==> src/rtl/keypad_matrix_scanner.sv <==
// keypad_matrix_scanner
// Scans a 4x4 active-low matrix keypad one column at a time. It synchronises
// and debounces the row inputs, then reports one key at a time as a one-hot
// word and as a binary code.
//
// Ports
//   clk            system clock, all logic on posedge
//   rst_n          synchronous reset, active low
//   rows_n[3:0]    row sense, active low, asynchronous (2-FF synchronised)
//   cols_n[3:0]    column drive, active low, exactly one bit low
//   keypad_decode  one-hot held key (bit k = code k), 0 when no key
//   key_code[3:0]  code of the last accepted key, holds after release
//   key_valid      one-clock pulse when keypad_decode goes nonzero
//   key_held       high while a key is accepted and not yet released
module keypad_matrix_scanner #(
    parameter int SETTLE_CYCLES   = 4,
    parameter int DEBOUNCE_CYCLES = 500000
) (
    input  logic        clk,
    input  logic        rst_n,
    input  logic [3:0]  rows_n,
    output logic [3:0]  cols_n,
    output logic [15:0] keypad_decode,
    output logic [3:0]  key_code,
    output logic        key_valid,
    output logic        key_held
);

    localparam int CW = $clog2(DEBOUNCE_CYCLES + 1);
    localparam logic [CW-1:0] DEB_MAX     = CW'(DEBOUNCE_CYCLES);
    localparam logic [CW-1:0] DEB_ONE     = CW'(1);
    localparam logic [7:0]    SETTLE_LAST = 8'(SETTLE_CYCLES - 1);

    typedef enum logic [1:0] {
        SCAN     = 2'd0,
        DEBOUNCE = 2'd1,
        PRESSED  = 2'd2
    } state_t;

    // Physical (row, col) position to key code; digits map to their own value.
    function automatic logic [3:0] key_map(input logic [1:0] row, input logic [1:0] col);
        logic [3:0] code;
        case ({row, col})
            4'b00_00: code = 4'd1;
            4'b00_01: code = 4'd2;
            4'b00_10: code = 4'd3;
            4'b00_11: code = 4'd10;
            4'b01_00: code = 4'd4;
            4'b01_01: code = 4'd5;
            4'b01_10: code = 4'd6;
            4'b01_11: code = 4'd11;
            4'b10_00: code = 4'd7;
            4'b10_01: code = 4'd8;
            4'b10_10: code = 4'd9;
            4'b10_11: code = 4'd12;
            4'b11_00: code = 4'd14;
            4'b11_01: code = 4'd0;
            4'b11_10: code = 4'd15;
            4'b11_11: code = 4'd13;
            default:  code = 4'd0;
        endcase
        return code;
    endfunction

    // Active-low drive pattern for one column.
    function automatic logic [3:0] col_drive(input logic [1:0] col);
        return ~(4'b0001 << col);
    endfunction

    state_t        state_r;
    logic [1:0]    col_r;
    logic [7:0]    settle_cnt_r;
    logic [CW-1:0] deb_cnt_r;
    logic [3:0]    sync1_r;
    logic [3:0]    rows_s;
    logic [3:0]    cand_rows_r;
    logic [1:0]    cand_row_r;
    logic [1:0]    cand_col_r;

    logic [3:0]    row_low_s;
    logic          single_row_s;
    logic [1:0]    row_idx_s;
    logic [1:0]    col_next_s;
    logic [3:0]    cand_code_s;

    // Two-flop synchroniser on the asynchronous row inputs.
    always_ff @(posedge clk) begin
        if (!rst_n) begin
            sync1_r <= 4'b1111;
            rows_s  <= 4'b1111;
        end else begin
            sync1_r <= rows_n;
            rows_s  <= sync1_r;
        end
    end

    // Row analysis: exactly-one-low detection (rejects ghosting/multi-key) and row index.
    always_comb begin
        row_low_s    = ~rows_s;
        single_row_s = (row_low_s != 4'b0000) && ((row_low_s & (row_low_s - 4'd1)) == 4'b0000);
        case (row_low_s)
            4'b0001: row_idx_s = 2'd0;
            4'b0010: row_idx_s = 2'd1;
            4'b0100: row_idx_s = 2'd2;
            4'b1000: row_idx_s = 2'd3;
            default: row_idx_s = 2'd0;
        endcase
        col_next_s  = col_r + 2'd1;
        cand_code_s = key_map(cand_row_r, cand_col_r);
    end

    // Scan / debounce / pressed state machine with registered outputs.
    always_ff @(posedge clk) begin
        if (!rst_n) begin
            state_r       <= SCAN;
            col_r         <= 2'd0;
            settle_cnt_r  <= 8'd0;
            deb_cnt_r     <= '0;
            cand_rows_r   <= 4'b1111;
            cand_row_r    <= 2'd0;
            cand_col_r    <= 2'd0;
            cols_n        <= 4'b1110;
            keypad_decode <= 16'h0000;
            key_code      <= 4'd0;
            key_valid     <= 1'b0;
            key_held      <= 1'b0;
        end else begin
            key_valid <= 1'b0;
            case (state_r)
                SCAN: begin
                    if (settle_cnt_r == SETTLE_LAST) begin
                        settle_cnt_r <= 8'd0;
                        if (single_row_s) begin
                            // Column stays driven while the candidate is debounced.
                            cand_rows_r <= rows_s;
                            cand_row_r  <= row_idx_s;
                            cand_col_r  <= col_r;
                            deb_cnt_r   <= '0;
                            state_r     <= DEBOUNCE;
                        end else begin
                            col_r  <= col_next_s;
                            cols_n <= col_drive(col_next_s);
                        end
                    end else begin
                        settle_cnt_r <= settle_cnt_r + 8'd1;
                    end
                end
                DEBOUNCE: begin
                    if (rows_s != cand_rows_r) begin
                        // Bounce: rescan the same column from a fresh settle window.
                        deb_cnt_r    <= '0;
                        settle_cnt_r <= 8'd0;
                        state_r      <= SCAN;
                    end else if (deb_cnt_r == DEB_MAX) begin
                        keypad_decode <= 16'h0001 << cand_code_s;
                        key_code      <= cand_code_s;
                        key_valid     <= 1'b1;
                        key_held      <= 1'b1;
                        deb_cnt_r     <= '0;
                        state_r       <= PRESSED;
                    end else begin
                        deb_cnt_r <= deb_cnt_r + DEB_ONE;
                    end
                end
                PRESSED: begin
                    if (rows_s != 4'b1111) begin
                        deb_cnt_r <= '0;
                    end else if (deb_cnt_r == DEB_MAX) begin
                        keypad_decode <= 16'h0000;
                        key_held      <= 1'b0;
                        deb_cnt_r     <= '0;
                        settle_cnt_r  <= 8'd0;
                        col_r         <= col_next_s;
                        cols_n        <= col_drive(col_next_s);
                        state_r       <= SCAN;
                    end else begin
                        deb_cnt_r <= deb_cnt_r + DEB_ONE;
                    end
                end
                default: begin
                    state_r      <= SCAN;
                    col_r        <= 2'd0;
                    cols_n       <= 4'b1110;
                    settle_cnt_r <= 8'd0;
                    deb_cnt_r    <= '0;
                end
            endcase
        end
    end

endmodule
==> config.mk <==
export PLATFORM = asap7
export DESIGN_NAME = keypad_matrix_scanner
export DESIGN_NICKNAME = d
export VERILOG_FILES = /design/src/rtl/keypad_matrix_scanner.sv
export SDC_FILE = /design/constraint.sdc
export NUM_CORES = 1
export LEC_CHECK = 0
export ABC_AREA = 0
export BUFFER_PORTS_ARGS = -buffer_cell BUFx2_ASAP7_75t_R
export CAP_MARGIN = 20
export CORE_MARGIN = 1
export CORE_UTILIZATION = 60
export CORNER = WC
export CTS_CLUSTER_DIAMETER = 30
export DETAILED_ROUTE_END_ITERATION = 6
export PLACE_DENSITY = 0.86
export SYNTH_ARGS = -nofsm -noshare
export SYNTH_HDL_FRONTEND = slang
export SYNTH_SLANG_ARGS = --single-unit
==> constraint.sdc <==
# times in ps, capacitances in fF
create_clock -name clk -period 782 [get_ports clk]
set_input_delay 78.2 -clock clk [delete_from_list [all_inputs] [get_ports clk]]
set_output_delay 78.2 -clock clk [all_outputs]
set_load 10 [all_outputs]
==> summary.md, run 1 <==
| Metric | Value |
|---|---|
| Outcome | completed |
| Avg WL per Cell | between 1.5 and 2 um |
| Growth of design area from synthesis to finish | 5.12% |
| Crit-path leading delay family | simple AND/OR/NAND/NOR gates |
| Max-slew headroom | 0.475 |
| Post-DP HPWL | between 500 and 600 um |
| IO Pins | 32 |
| CP Class | reg -> reg |
| Core Footprint | between 90 and 100 um2 |
| Avg Vias per Cell | roughly 6.7 |
| Fmax | between 1500 and 2000 MHz |
| Fin. max-slew vios | 0 |
| CP max stage cell | DFFHQNx1 |
| Clk root buf | BUFx2 |
| Xor/xnor share of the synthesized area | 0.0436 |
| Drt initial violations | 93 |
| TritonRoute pass-1 iters | 3 |
| Avg Inst Size Synth | ~0.13 um2 |
| CP cell instances | XOR2x2, OR3x1, OR4x1, NAND2x2, AND2x4, AND4x1, OA21x2 |
| CTS tree | built |
| DRC viols | 0 |
| DP Area | between 50 and 60 um2 |
| Minimum clock period | roughly 570 ps |
| Die Wd | 11.6 um |
| Design Area, Final | about 59 um2 |
| Hold/Removal Path Class | in -> reg |
| CTS max path bufs | 2 |
| Crit end category | flip-flop |
| Data required, critical path | 861 ps |
| Synth Net Count | 436 |
| Simple-gate share of the synthesized area | 0.292 |
| Max Fanout on Critical Path | 33 |
| # diodes | 0 |
| Leading area contributor after synthesis | DFFHQNx1 |
| H-tree Lvls | 3 |
| DIE AREA | between 100 and 150 um2 |
| Starting Density | 0.615 |
| Hold buffer count at cts | 1 |
| Max VDD drop | about 0.93 mV |
| Buf/Inv on CP | 0 |
| RSZ-0062 raised after global routing | no |
| Critical Path AT | between 600 and 700 ps |
| Compound-gate portion of the synthesized area | 0.164 |
| Antenna-violating nets left | 0 |
| Final net count | 451 |
| Largest family of logic cells by synthesized area | simple AND/OR/NAND/NOR gates |
| Yosys cell types | 38 |
| Leak | between 800 and 900 nW |
| Final setup vio count | 0 |
| CTS sink count | between 70 and 80 |
| Largest net degree at the start of global routing | 34 |
| Clock slew at reported path FFs | around 60 ps |
| Top post-synthesis cells by area | DFFHQNx1 40%, AND3x1 5.5%, NOR2x1 4.5%, OA21x2 4.4%, AND2x2 3.8% |
| Total number of vias | approximately 3500 |
| Max-cap violations | 0 |
| RePlAce Congestion | between 0.5 and 0.6 |
| Share of layout cells above drive strength 1 | 0.336 |
| Post-synthesis cell area | around 56 um2 |
| Clock Skews | around 12 ps |
| GRT Resource Usage Total | 0.0754 |
| Clock insertion delay at the later pin of the skew report | between 100 and 150 ps |
| Crit start category | flip-flop |
| Syn. warnings | 1 |
| Chip Height | 11.6 um |
| Post_cts resized | 0 |
| Final hold violations | 0 |
| Synth top area share | 0.402 |
| Post-CTS setup buffers | 0 |
| Worst slew pin tran | ~170 ps |
| Fraction of the yosys area taken by sequential cells | 0.402 |
| Post-Route WL | between 800 and 900 um |
| CTS buffer count | 9 |
| First-pass GRT wire length | around 1400 um |
| Total congestion overflow | 0 |
| PortBufs | 31 |
| Yosys reg bits | slightly below 80 |
| Worst stage delay on the critical path | 135 ps |
| Ratio of final minimum period to clock period | 0.723 |
| Adder-cell share of the synthesized area | 0 |
| Synth Instances | 430 |
| Setup_tns | 0 ps |
| Pwr dens | roughly 2700 nW/um2 |
| Vias in the first global route | 3165 |
| Number of cell rows | 35 |
cell type report:
type | count | area (um2)
tap | 70 | 2.04
clock inverter | 5 | 0.510
multi-input combinational | 271 | 27.9
fill | 448 | 32.1
sequential | 77 | 22.5
inverter | 49 | 2.17
timing repair buffer | 37 | 2.70
clock buffer | 11 | 0.977
sequential cells by signal, indices dropped and copies added, names as in the netlist:
| register | flops |
|---|---|
| cand_code_s | 4 |
| col_r | 2 |
| rows_s | 4 |
| key_held | 1 |
| cand_rows_r | 4 |
| deb_cnt_r | 19 |
| cand_col_r | 2 |
| key_code | 4 |
| cols_n | 4 |
| keypad_decode | 16 |
| settle_cnt_r | 8 |
| sync1_r | 4 |
| key_valid | 1 |
| cand_row_r | 2 |
| state_r | 2 |
power by group:
part | internal, mW | switching [mW]
Combinational | 0.00509 | 0.00585
Clock | 0.0186 | 0.0343
Sequential | 0.0927 | 0.00164
metal layers:
metal  vias up  routed length [um]  global-route usage
M2        1834                 336               0.178
M1        1457                   -                   -
M3         151                 389               0.143
M4          19                  62              0.0245
M7           -                   0                   0
M5           0                  15              0.0233
M6           0                   0                   0
logic make-up after synthesis:
| logic type | count (synthesis) |
|---|---|
| AO/OA/AOI/OAI | 80 |
| flip-flops | 77 |
| XOR/XNOR | 15 |
| buffers and inverters | 82 |
| AND/OR/NAND/NOR | 176 |
final timing paths:
path | cells past startpoint | slack (ps) | to | start
worst max-delay path | 7 | 216 | keypad_decode[9] | rows_s[1]
worst min-delay path | 3 | 29 | sync1_r[2] | rows_n[2]
worst max register to register | 7 | 216 | keypad_decode[9] | rows_s[1]
worst min register to register | 1 | 66 | rows_s[3] | sync1_r[3]
through the flow:
stage | power (mW) | instances | hold slack [ps] | setup WS [ps] | utilization
6_report | 0.159 | 520 | 29.4 | 216 | 0.646
2_1_floorplan | 0.110 | 430 | 67.4 | 302 | -
4_1_cts | 0.159 | 517 | 0.310 | 219 | 0.644
5_1_grt | 0.163 | 520 | 19.1 | 201 | 0.646
3_3_place_gp | 0.110 | 500 | 67.6 | 236 | 0.627
3_5_place_dp | 0.110 | 500 | 67.8 | 229 | 0.627
worst reg2reg max path: cells and delay by family (launching register included):
kind             cells  stage delay, ps
AO/OA/AOI/OAI        1              32
XOR/XNOR             1              63
AND/OR/NAND/NOR      5             316
flip-flops           1             135
synth_stat cells, drive strengths merged:
| cell | number |
|---|---|
| DFFHQN | 77 |
| INV | 49 |
| AND3 | 36 |
| BUF | 33 |
| NOR2 | 29 |
| AND2 | 26 |
| OA21 | 24 |
| NAND2 | 20 |
| OR3 | 20 |
| OAI21 | 18 |
| AND4 | 17 |
| AO21 | 14 |
| OR2 | 13 |
| OA211 | 10 |
| OR4 | 10 |
| XOR2 | 9 |
| AOI21 | 8 |
| XNOR2 | 6 |
| NOR3 | 2 |
| OA221 | 2 |
| AND5 | 1 |
| AO31 | 1 |
| AOI211 | 1 |
| NAND3 | 1 |
| OA22 | 1 |
| OA31 | 1 |
| OR5 | 1 |
cells in the final DEF (no fill, tap or decap), types with 18 or more instances in the layout:
cell type / Yosys / layout
AND2x2: 24 / 24
NAND2x1: 19 / 19
OA21x2: 24 / 24
OR3x1: 19 / 19
BUFx2: 13 / 46
OAI21x1: 18 / 18
AND3x1: 35 / 35
INVx1: 48 / 48
NOR2x1: 29 / 29
DFFHQNx1: 77 / 77
Note: power is estimated with default switching activity, not from simulation.
==> run 2: changes to the inputs <==
CORE_UTILIZATION = 54   (was 60)
PLACE_DENSITY = 0.82   (was 0.86)
clock period = 490 ps   (was 782 ps; I/O delays follow)
==> summary.md, run 2 (same netlist as run 1, synthesis figures left out) <==
| Metric | Value |
|---|---|
| Pwr dens | 4010 nW/um2 (+48%) |
| Leak | 920 nW (+14%) |
| Commonest non-fill, non-tap cell in the layout | BUFx2 |
| Drt initial violations | 35 (-62%) |
| CTS sink count | 77 (unchanged) |
| Fin. max-slew vios | 0 (unchanged) |
| Failing checks | setup timing |
| Vias in the first global route | 3430 (+8.4%) |
| CTS buffer count | 9 (unchanged) |
| CP Class | reg -> reg |
| Clk root buf | BUFx2 |
| Largest net degree at the start of global routing | 26 (-24%) |
| RePlAce Congestion | 0.565 (+5.4%) |
| Antenna-violating nets left | 0 (unchanged) |
| Outcome | complete, but fails checks |
| Total congestion overflow | 0 (unchanged) |
| Avg Vias per Cell | 6.35 (-4.5%) |
| Most used cell along the critical path | OR3x1 |
| Hold Crit Start | rst_n |
| Reg2Reg Depth | 8 (+1) |
| Avg WL per Cell | 1.49 um (-3.5%) |
| Share of layout cells above drive strength 1 | 0.416 (+0.0801) |
| RSZ-0062 raised after global routing | yes |
| Die Wd | 12.2 um (+4.5%) |
| Number of cell rows | 37 (+5.7%) |
| Final setup vio count | 3 (+3) |
| Growth of design area from synthesis to finish | 13.8% |
| Clock Skews | 10.7 ps (-0.879 ps) |
| CTS max path bufs | 2 (unchanged) |
| # diodes | 0 (unchanged) |
| Max Fanout on Critical Path | 8 (-76%) |
| Clock slew at reported path FFs | 57 ps (-3 ps) |
| Ratio of final minimum period to clock period | 1.02 (+0.294) |
| Final WS setup | -8.64 ps (-225 ps) |
| Max VDD drop | 1.92 mV (+110%) |
| Filler instances | 530 (+18%) |
| Clock insertion delay at the later pin of the skew report | 99 ps (-3 ps) |
| Most frequent cells in the layout | 94 x BUFx2, 77 x DFFHQNx1, 48 x INVx1 |
| IO Pins | 32 (unchanged) |
| Max reg flops | 19 (unchanged) |
| Max-slew headroom | 0.622 (+0.147) |
| M2 usage | 0.163 (-0.0156) |
| Starting Density | 0.554 (-0.0612) |
| TritonRoute pass-1 iters | 3 (unchanged) |
| Top Registers | deb_cnt_r: 19 flops, keypad_decode: 16 flops, settle_cnt_r: 8 flops |
| Crit end category | flip-flop |
| CTS tree | built |
| Crit start category | flip-flop |
| Post-DP HPWL | 652 um (+8.8%) |
| Chip Height | 12.2 um (+4.5%) |
| Final net count | 511 (+13%) |
| Final hold violations | 0 (unchanged) |
| Critical Path AT | 573 ps (-73 ps) |
| H-tree Lvls | 3 (unchanged) |
| Buf/Inv on CP | 1 (+1) |
| M4 GRT Util | 0.0171 (-0.00743) |
| DIE AREA | 148 um2 (+9.2%) |
| Grt M3 use | 0.153 (+0.00990) |
| Worst slew pin tran | 121 ps (-47.0 ps) |
| Core Footprint | 101 um2 (+11%) |
| CP cell instances | BUFx3, XNOR2x1, OR3x1, AO31x2, AO21x2, OR3x2, OR3x1, AOI21x1 |
| Max-cap violations | 0 (unchanged) |
| GRT Resource Usage Total | 0.0734 (-0.00197) |
| Hold slack | 24.6 ps (-4.80 ps) |
| First-pass GRT wire length | 1460 um (+7.3%) |
| Hold/Removal Path Class | in -> reg |
| CP max stage cell | DFFHQNx1 |
| GR peak layer | M2 |
| Crit-path leading delay family | simple AND/OR/NAND/NOR gates |
| Worst Hold Depth | 3 (unchanged) |
| Minimum clock period | 499 ps (-67.1 ps) |
| PortBufs | 31 (unchanged) |
| Final Util | 0.630 (-0.0161) |
| Fmax | 2010 MHz (+13%) |
| DRC viols | 0 (unchanged) |
| Critical R2R Launch | rows_s[1] |
| R2r setup slk | -9 ps (-225 ps) |
| Total number of vias | 3711 (+7.2%) |
| Post-Route WL | 870 um (+8.3%) |
| WHS Endpoint | cols_n[2] |
| Biggest register | deb_cnt_r |
| Worst stage delay on the critical path | 101 ps (-33 ps) |
| R2r endpoint | deb_cnt_r[14] |
| Data required, critical path | 564 ps (-297 ps) |
[run 2: how the worst max path moves through the flow]
stage                 startpoint       endpoint  depth (start not counted)
floorplan           deb_cnt_r[9]      cols_n[0]                          9
global placement       rows_s[1]  deb_cnt_r[14]                          8
detailed placement     rows_s[1]  deb_cnt_r[14]                          8
CTS                    rows_s[1]  deb_cnt_r[14]                          8
global route           rows_s[1]  deb_cnt_r[14]                          8
finish                 rows_s[1]  deb_cnt_r[14]                          8
[run 2: layout make-up]
class | instances | area [um2] | area share
Multi-Input combinational cell | 271 | 27.9 | 0.439
Sequential cell | 77 | 22.5 | 0.353
Timing Repair Buffer | 97 | 7.42 | 0.117
Inverter | 49 | 2.17 | 0.0342
Tap cell | 74 | 2.16 | 0.0339
Clock buffer | 14 | 1.33 | 0.0209
Clock inverter | 2 | 0.146 | 0.00229
[run 2: worst min-delay path, delay by kind of cell]
family | cells | cell delay (ps)
compound gates | 1 | 22
buf+inv | 2 | 76
[run 2: stage by stage]
step	power, mW	setup TNS [ps]	cell area [um2]	setup slack (ps)	instances
after CTS	0.254	-15.9	62.7	-6.24	574
after global placement	0.176	-5.51	60.4	-2.80	548
after detailed placement	0.177	-32.7	60.4	-13.2	548
after global routing	0.261	-124	63.6	-19.5	584
final	0.255	-19.0	63.6	-8.64	584
after floorplan	0.175	0	55.9	9.91	430
[run 2: report_power, final]
part | switching [mW] | leakage [nW] | internal [mW]
Clock | 0.0485 | 22.4 | 0.0340
Sequential | 0.00154 | 207 | 0.148
Combinational | 0.0113 | 690 | 0.0108
[run 2: layer usage]
| layer | part of all wire | routed length, um |
|---|---|---|
| M2 | 0.40 | 346 |
| M3 | 0.51 | 440 |
| M4 | 0.072 | 63 |
| M5 | 0.022 | 19 |
| M6 | 0 | 0 |
| M7 | 0 | 0 |
[run 2: timing repair]
item / 4_1_cts / 5_1_grt
pin swaps: 2 / 15
gates resized for setup: 3 / 9
setup buffers: 5 / 5
endpoints found under the hold margin: 6 / 4
hold buffers: 5 / 4
endpoints found under the setup margin: 29 / 36
gates cloned: 0 / 1
==> run 3: changes to the inputs <==
CORE_UTILIZATION = 60   (was 54)
PLACE_DENSITY = 0.86   (was 0.82)
REMOVE_ABC_BUFFERS = 1   (was not set)
clock period = 575 ps   (was 490 ps; I/O delays follow)
==> summary.md, run 3 (same netlist as run 1, synthesis figures left out) <==
| Metric | Value |
|---|---|
| Max Fanout on Critical Path | 25 (+17) |
| Drt initial violations | 69 (+97%) |
| Buf/Inv on CP | 1 (unchanged) |
| Critical Path AT | 640 ps (+67 ps) |
| Share of layout cells above drive strength 1 | 0.349 (-0.0671) |
| Crit end category | flip-flop |
| DIE AREA | 136 um2 (-8.4%) |
| H-tree Lvls | 3 (unchanged) |
| Crit start category | flip-flop |
| Final Instance Count excl. Fillers | 529 (-9.4%) |
| Post-CTS setup buffers | 0 (-5) |
| Max-cap violations | 0 (unchanged) |
| Commonest non-fill, non-tap cell in the layout | DFFHQNx1 |
| Growth of design area from synthesis to finish | 7.05% |
| Data required, critical path | 673 ps (+109 ps) |
| DP Area | 57.4 um2 (-4.9%) |
| CP cell instances | XOR2x2, OR4x1, NAND2x2, AND2x4, BUFx2, NOR2x1, OA21x2 |
| CTS sink count | 77 (unchanged) |
| IO Pins | 32 (unchanged) |
| RSZ-0062 raised after global routing | no |
| Ratio of final minimum period to clock period | 0.943 (-0.0743) |
| Worst slew pin tran | 186 ps (+65.3 ps) |
| PortBufs | 31 (unchanged) |
| Clock insertion delay at the later pin of the skew report | 100 ps (about the same) |
| Max reg flops | 19 (unchanged) |
| GRT Resource Usage Total | 0.0801 (+0.00666) |
| Post_cts resized | 0 (-3) |
| Placed cells | 506 (-7.7%) |
| Largest net degree at the start of global routing | 26 (unchanged) |
| Total congestion overflow | 0 (unchanged) |
| Antenna-violating nets left | 0 (unchanged) |
| Fin. max-slew vios | 0 (unchanged) |
| TritonRoute pass-1 iters | 2 (-1) |
| Minimum clock period | 542 ps (+43.8 ps) |
| Number of cell rows | 35 (-5.4%) |
| Core Footprint | 90.8 um2 (-10%) |
| Avg Vias per Cell | 6.52 (+2.6%) |
| Clock slew at reported path FFs | 60 ps (+3 ps) |
| Final net count | 460 (-10%) |
| CP max stage cell | DFFHQNx1 |
| Placement Setup Slack | 48.4 ps (+61.5 ps) |
| First-pass GRT wire length | 1440 um (-1.6%) |
| Post-Route WL | 849 um (-2.4%) |
| Starting Density | 0.615 (+0.0612) |
| Most frequent cells in the layout | 77 x DFFHQNx1, 55 x BUFx2, 48 x INVx1 |
| CP Class | reg -> reg |
| Post-DP HPWL | 621 um (-4.6%) |
| Hold buffer count at cts | 4 (-1) |
| Hold/Removal Path Class | in -> reg |
| Design Area, Final | 59.8 um2 (-6.0%) |
| Outcome | completed |
| Clk root buf | BUFx2 |
| Worst stage delay on the critical path | 139 ps (+37 ps) |
| CTS max path bufs | 2 (unchanged) |
| Final Power | 0.232 mW (-9.1%) |
| CTS tree | built |
| Setup_tns | 0 ps (+19.0 ps) |
| RePlAce Congestion | 0.534 (-5.5%) |
| Vias in the first global route | 3373 (-1.7%) |
| DRC viols | 0 (unchanged) |
| Pwr dens | 3870 nW/um2 (-3.3%) |
| Chip Height | 11.6 um (-4.3%) |
| Avg WL per Cell | 1.60 um (+7.7%) |
| Max-slew headroom | 0.418 (-0.204) |
| Fmax | 1840 MHz (-8.1%) |
| Top Registers | deb_cnt_r: 19 flops, keypad_decode: 16 flops, settle_cnt_r: 8 flops |
| Final WS setup | 32.6 ps (+41.2 ps) |
| Die Wd | 11.6 um (-4.3%) |
| Crit-path leading delay family | simple AND/OR/NAND/NOR gates |
| Final setup vio count | 0 (-3) |
| Clock Skews | 9.99 ps (-0.751 ps) |
| Biggest register | deb_cnt_r |
| # diodes | 0 (unchanged) |
| Max VDD drop | 1.88 mV (-2.4%) |
| CTS buffer count | 9 (unchanged) |
| Final hold violations | 0 (unchanged) |
| Leak | 831 nW (-9.6%) |
| Total number of vias | 3450 (-7.0%) |
-- run 3: cell types whose count changed in the layout (fill, tap and decap cells not counted), moves of 2 or more --
cell,before,now
BUFx2,94,55
BUFx24,0,2
BUFx3,9,1
BUFx4f,4,0
BUFx6f,3,0
INVx3,3,5
-- run 3: per-stage QoR --
step / util / hold slack [ps]
final: 0.658 / 10.8
after floorplan: - / 48.4
after CTS: 0.656 / 6.15
after global routing: 0.658 / 1.19
after global placement: 0.632 / 67.9
after detailed placement: 0.632 / 68.5
-- run 3: path summary, 6_finish.rpt --
kind                                  from           endpoint  slack, ps  cells after the start
worst min-delay path             rows_n[0]         sync1_r[0]         11                      3
worst max-delay path             rows_s[3]  keypad_decode[11]         33                      7
worst min register to register  sync1_r[1]          rows_s[1]         60                      1
worst max register to register   rows_s[3]  keypad_decode[11]         33                      7
-- run 3: final cells by class --
cell class | count | area (um2)
Inverter | 49 | 2.17
Sequential cell | 77 | 22.5
Timing Repair Buffer | 46 | 3.37
Clock buffer | 12 | 1.60
Tap cell | 70 | 2.04
Multi-Input combinational cell | 271 | 27.9
Fill cell | 455 | 31.0
Clock inverter | 4 | 0.292
-- run 3: where the power goes --
part	internal, mW	total (mW)	switching (mW)
clock network	0.0433	0.0871	0.0438
logic	0.00726	0.0163	0.00843
registers	0.126	0.128	0.00203
-- run 3: worst register-to-register path, stage by stage, from the launching register on --
cell and delay [ps]:
DFFHQNx1 139, XOR2x2 64, OR4x1 97, NAND2x2 35, AND2x4 60, BUFx2 79
NOR2x1 28, OA21x2 38
-- run 3: per-layer routing --
metal  global-route usage  vias to the layer above  routed length (um)
M7                      0                        -                   0
M3                  0.165                      120                 427
M2                  0.175                     1829                 342
M4                 0.0248                       27                  58
M6                      0                        0                   0
M1                      -                     1474                   -
M5                 0.0239                        0                  20
